==> src/rtl/sync_fifo_128.sv <==
// Single-clock FIFO with registered read data, occupancy count, threshold flags,
// sticky overflow/underflow errors and a synchronous flush.
module sync_fifo_128 #(
    parameter int DATA_W    = 128,
    parameter int ADDR_W    = 4,
    parameter int AFULL_TH  = 14,
    parameter int AEMPTY_TH = 2
) (
    input  logic              clk,
    input  logic              rst,
    input  logic              clr,
    input  logic              wen,
    input  logic [DATA_W-1:0] wdata,
    input  logic              ren,
    output logic [DATA_W-1:0] rdata,
    output logic              rvalid,
    output logic              empty,
    output logic              full,
    output logic              afull,
    output logic              aempty,
    output logic [ADDR_W:0]   count,
    output logic              overflow,
    output logic              underflow
);

    localparam int DEPTH = 1 << ADDR_W;
    localparam logic [ADDR_W:0] DEPTH_C  = (ADDR_W+1)'(DEPTH);
    localparam logic [ADDR_W:0] AFULL_C  = (ADDR_W+1)'(AFULL_TH);
    localparam logic [ADDR_W:0] AEMPTY_C = (ADDR_W+1)'(AEMPTY_TH);
    localparam logic [ADDR_W:0] ONE_C    = (ADDR_W+1)'(1);

    logic [DATA_W-1:0] mem [DEPTH];
    logic [ADDR_W:0]   wptr;
    logic [ADDR_W:0]   rptr;
    logic [ADDR_W:0]   count_nxt;
    logic              wr_acc;
    logic              rd_acc;

    // Handshake: a write is taken when wen && !full, a read when ren && !empty,
    // both judged on this cycle's registered flags; clr overrides both requests.
    // Accepted reads return rdata with rvalid high exactly one cycle later.
    always_comb begin
        wr_acc    = wen && !full && !clr;
        rd_acc    = ren && !empty && !clr;
        count_nxt = count;
        if (clr) begin
            count_nxt = '0;
        end else if (wr_acc && !rd_acc) begin
            count_nxt = count + ONE_C;
        end else if (rd_acc && !wr_acc) begin
            count_nxt = count - ONE_C;
        end
    end

    // Storage is deliberately left out of reset.
    always_ff @(posedge clk) begin
        if (wr_acc) begin
            mem[wptr[ADDR_W-1:0]] <= wdata;
        end
    end

    always_ff @(posedge clk or posedge rst) begin
        if (rst) begin
            wptr      <= '0;
            rptr      <= '0;
            count     <= '0;
            rdata     <= '0;
            rvalid    <= 1'b0;
            empty     <= 1'b1;
            full      <= 1'b0;
            afull     <= 1'b0;
            aempty    <= 1'b1;
            overflow  <= 1'b0;
            underflow <= 1'b0;
        end else begin
            count  <= count_nxt;
            empty  <= (count_nxt == '0);
            full   <= (count_nxt == DEPTH_C);
            afull  <= (count_nxt >= AFULL_C);
            aempty <= (count_nxt <= AEMPTY_C);
            rvalid <= rd_acc;
            if (clr) begin
                wptr      <= '0;
                rptr      <= '0;
                overflow  <= 1'b0;
                underflow <= 1'b0;
            end else begin
                if (wr_acc) begin
                    wptr <= wptr + ONE_C;
                end
                if (rd_acc) begin
                    rptr  <= rptr + ONE_C;
                    rdata <= mem[rptr[ADDR_W-1:0]];
                end
                if (wen && full) begin
                    overflow <= 1'b1;
                end
                if (ren && empty) begin
                    underflow <= 1'b1;
                end
            end
        end
    end

endmodule

==> config.mk <==
export PLATFORM = asap7
export DESIGN_NAME = sync_fifo_128
export DESIGN_NICKNAME = d
export VERILOG_FILES = /design/src/rtl/sync_fifo_128.sv
export SDC_FILE = /design/constraint.sdc
export NUM_CORES = 2
export LEC_CHECK = 0
export BUFFER_PORTS_ARGS = -buffer_cell BUFx2_ASAP7_75t_R
export CELL_PAD_IN_SITES_DETAIL_PLACEMENT = 0
export CELL_PAD_IN_SITES_GLOBAL_PLACEMENT = 2
export CORE_MARGIN = 1.5
export CORE_UTILIZATION = 45
export CORNER = BC
export CTS_BUF_LIST = BUFx4_ASAP7_75t_R
export CTS_CLUSTER_DIAMETER = 15
export DETAILED_ROUTE_END_ITERATION = 10
export PLACE_DENSITY = 0.85
export SLEW_MARGIN = 20
export SYNTH_ARGS = -nofsm -noshare
export SYNTH_HDL_FRONTEND = slang
export SYNTH_SLANG_ARGS = --single-unit
==> constraint.sdc <==
# times in ps, capacitances in fF
create_clock -name clk -period 1020 [get_ports clk]
set_clock_uncertainty 5 [all_clocks]
set_input_delay 102 -clock clk [delete_from_list [all_inputs] [get_ports clk]]
set_output_delay 102 -clock clk [all_outputs]
set_load 1 [all_outputs]
==> metrics.md <==
| Metric | Value |
|---|---|
| Gate Count Post-Synth | roughly 11k |
| Yosys Warn Count | 1 |
| Most common cell after layout, fill and taps aside | DFFHQNx1 |
| Reg2Reg Launch Point | rptr[1] |
| Seq pwr share | 0.461 |
| First-pass GRT wire length | between 40000 and 50000 um |
| #FFs+latches synth | between 2k and 2.5k |
| Clk buf depth | 4 |
| Rel. slew slack | 0.0707 |
| P_sw | 0.00262 W |
| Switching share of power | 0.279 |
| Root Driver | BUFx4 |
| Worst slew pin tran | 297 ps |
| Top FF cell, synth | DFFHQNx1 |
| Cell area after synthesis | 0.00145 sq mm |
| Core ar. | 0.00320 sq mm |
| Router iterations before antenna repair | 5 |
| Comb pwr share | 0.253 |
| Final Critical Period | around 510 ps |
| Clock Sinks | around 2.2k |
| RSZ-0062 raised after global routing | no |
| Worst Reg2Reg Path Length in Cells | 7 |
| Simple-Gate Fraction of Synth Area | 0.213 |
| Leak | between 900 and 1000 nW |
| Post-CTS Setup Bufs | 0 |
| Xor-xnor portion of the synthesized cell area | 0.000885 |
| Worst endpoint required time | approximately 1100 ps |
| Critical Path Start Type | flip-flop |
| Layout Cells excl Fill | 12.4k |
| Largest net degree at the start of global routing | 130 |
| Die area | 0.00357 sq mm |
| Reg2reg end | rdata[27] |
| Main combinational cell family by area after synthesis | compound AO/OA/AOI/OAI gates |
| Async SR Flop Fraction | 0.0674 |
| Worst setup EP type | flip-flop |
| Nets@finish | 11.6k |
| HP Start | wdata[123] |
| WL M2 | 14200 um |
| Peak VDD IR | 0.00164 V |
| Wire length on M3 | 15800 um |
| Largest area contributor in the synthesized netlist | DFFHQNx1 |
| Fmax | 1960 MHz |
| TritonCTS clock tree | done |
| Hold Path Sink | mem[8][123] |
| Avg Inst Size Synth | 0.127 sq um |
| Routed Antenna Nets | 0 |
| I/O pins | 273 |
| Detailed placement HPWL | between 15000 and 20000 um |
| Syn-to-layout area delta | 4.33% |
| Min-delay worst type | input pin to flip-flop |
| Final Cycle Share | 0.500 |
| Status | complete, no violations |
| Latest clock arrival within the worst-skew pair | around 120 ps |
| Vias after detailed routing | 98.0k |
| Post-synthesis compound-gate area fraction | 0.248 |
| DRC | 0 |
| Cell variety after synth | 35 |
| PwrDens | 6200 mW/mm^2 |
| Worst EP arrival | 613 ps |
| Final TNS setup | 0 ps |
| Sequential-to-total area share from yosys stat | 0.451 |
| Dpl cells | 11.6k |
| Die height | about 60 um |
| H-Tree Level Count | 5 |
| Worst R2R Setup Slack | 510 ps |
| Wire per inst | 2.72 um |
| Gpl congestion | 0.548 |
| CP Max Fanout | 90 |
| Final setup viols | 0 |
| Cell Rows | 209 |
| CTS hold repair buffers | 143 |
| Critical path class | flip-flop to flip-flop |
| Adder-Cell Fraction of Synth Area | 0 |
| Final Hold Viols | 0 |
| Max-slew violation count | 0 |
| CTS Buf Count | 386 |
| DR iter-0 viols | 1864 |
| Post_cts resized | 0 |
| Maxcap violations | 0 |
| I/O Buffers | 272 |
| Commonest non-fill, non-tap cells in the layout | 2048 x DFFHQNx1, 1798 x AO21x1, 1540 x NOR2x1 |
| Clk pwr share | 0.286 |
| Clock slew at reported path FFs | 13 ps |
| Initial core utilization | 0.453 |
| Vias in the first global route | 87.1k |
| Layout cell share with drive strength beyond 1 | 0.251 |
| M4 WL post-DR | 2820 um |
| Yosys top cell area share | 0.412 |
| Hold depth | 3 |
| Gr ovfl total | 0 |
| Die X | 59.8 um |
| Total Routing Usage GR | 0.109 |
| Vias per inst | between 7 and 8 |
| Overall routed net length | 33700 um |
| Internal power | between 0.006 and 0.007 W |
| Largest cells by area after synthesis | DFFHQNx1 41%, AO21x1 11%, NOR2x1 9.3%, NAND2x1 8.6%, OA211x2 7.3% |
| Antenna cells | 0 |
-- worst max path at each step --
| stage | slack, ps | start | end |
|---|---|---|---|
| 2_1_floorplan | 527 | rst | aempty |
| 3_3_place_gp | 492 | wen | mem[9][72] |
| 3_5_place_dp | 489 | wen | mem[9][72] |
| 4_1_cts | 516 | rptr[1] | rdata[11] |
| 5_1_grt | 511 | rptr[1] | rdata[27] |
| 6_report | 510 | rptr[1] | rdata[27] |
-- per-stage QoR --
stage / instance area, sq um / total power, W / hold WS, ps / utilization / worst slack [ps]
2_1_floorplan: 1460 / 0.00642 / 38.8 / - / 527
3_3_place_gp: 1430 / 0.00676 / 39.8 / 0.446 / 492
3_5_place_dp: 1430 / 0.00677 / 39.7 / 0.446 / 489
4_1_cts: 1510 / 0.00939 / 0.0203 / 0.471 / 516
5_1_grt: 1510 / 0.00966 / 0.988 / 0.473 / 511
6_report: 1510 / 0.00937 / 22.7 / 0.473 / 510
-- flip-flops by register name, indices dropped and copies added (netlist names) --
signal	count
full	1
rptr	4
count	5
mem	2048
rvalid	1
afull	1
overflow	1
aempty	1
underflow	1
wptr	4
rdata	128
empty	1
-- cell families (layout without fill, tap and decap cells) --
logic type	after synthesis	in the layout
XOR/XNOR	8	8
AND/OR/NAND/NOR	3523	3523
flip-flops	2196	2196
buffers and inverters	2072	2291
AO/OA/AOI/OAI	3604	3604
other	1	148
-- synth_stat cells (2+ instances only) --
master	instances
OR3x1	391
DFFHQNx1	2048
AND4x1	6
AND3x1	8
AOI211x1	2
OAI21x1	131
OR5x1	2
BUFx3	143
BUFx12f	11
NOR2x2	2
AND2x2	139
AO21x1	1798
OA21x2	641
NAND2x1	1418
BUFx4f	20
OR4x1	3
INVx1	1045
NOR2x1	1549
OA211x2	901
BUFx6f	19
DFFASRHQNx1	148
XNOR2x2	7
AO32x1	129
BUFx2	832
-- metal layers --
layer  vias up  part of all wire  GRT usage
M7           -                 0          0
M6           0                 0          0
M2       54800              0.42      0.272
M5           2             0.026     0.0193
M3        4914              0.47      0.220
M1       37600                 -          -
M4         745             0.084     0.0216
-- power by group through the flow --
stage               logic [W]  clock network, W  registers, W
finish                0.00237           0.00268       0.00432
global route          0.00249           0.00283       0.00434
CTS                   0.00237           0.00270       0.00432
detailed placement    0.00234                 0       0.00443
global placement      0.00233                 0       0.00442
floorplan             0.00202                 0       0.00440
-- area by class of cell --
type | instances | area, sq um
clock inverters | 57 | 3.50
inverters | 1046 | 45.9
well taps | 629 | 18.3
tie cells | 148 | 6.47
multi-input cells | 7135 | 670
clock buffers | 626 | 63.9
repair buffers | 562 | 50.7
flip-flops and latches | 2196 | 653
fillers | 16100 | 1690
-- worst max-delay path, cell delays in order (launching register included) --
cell and delay, ps:
DFFASRHQNx1 112, BUFx6f 42, BUFx6f 51, BUFx3 72, OA211x2 61, OR3x1 23, AO32x1 24, AO21x1 17
Power figures use the tool's default switching activity.
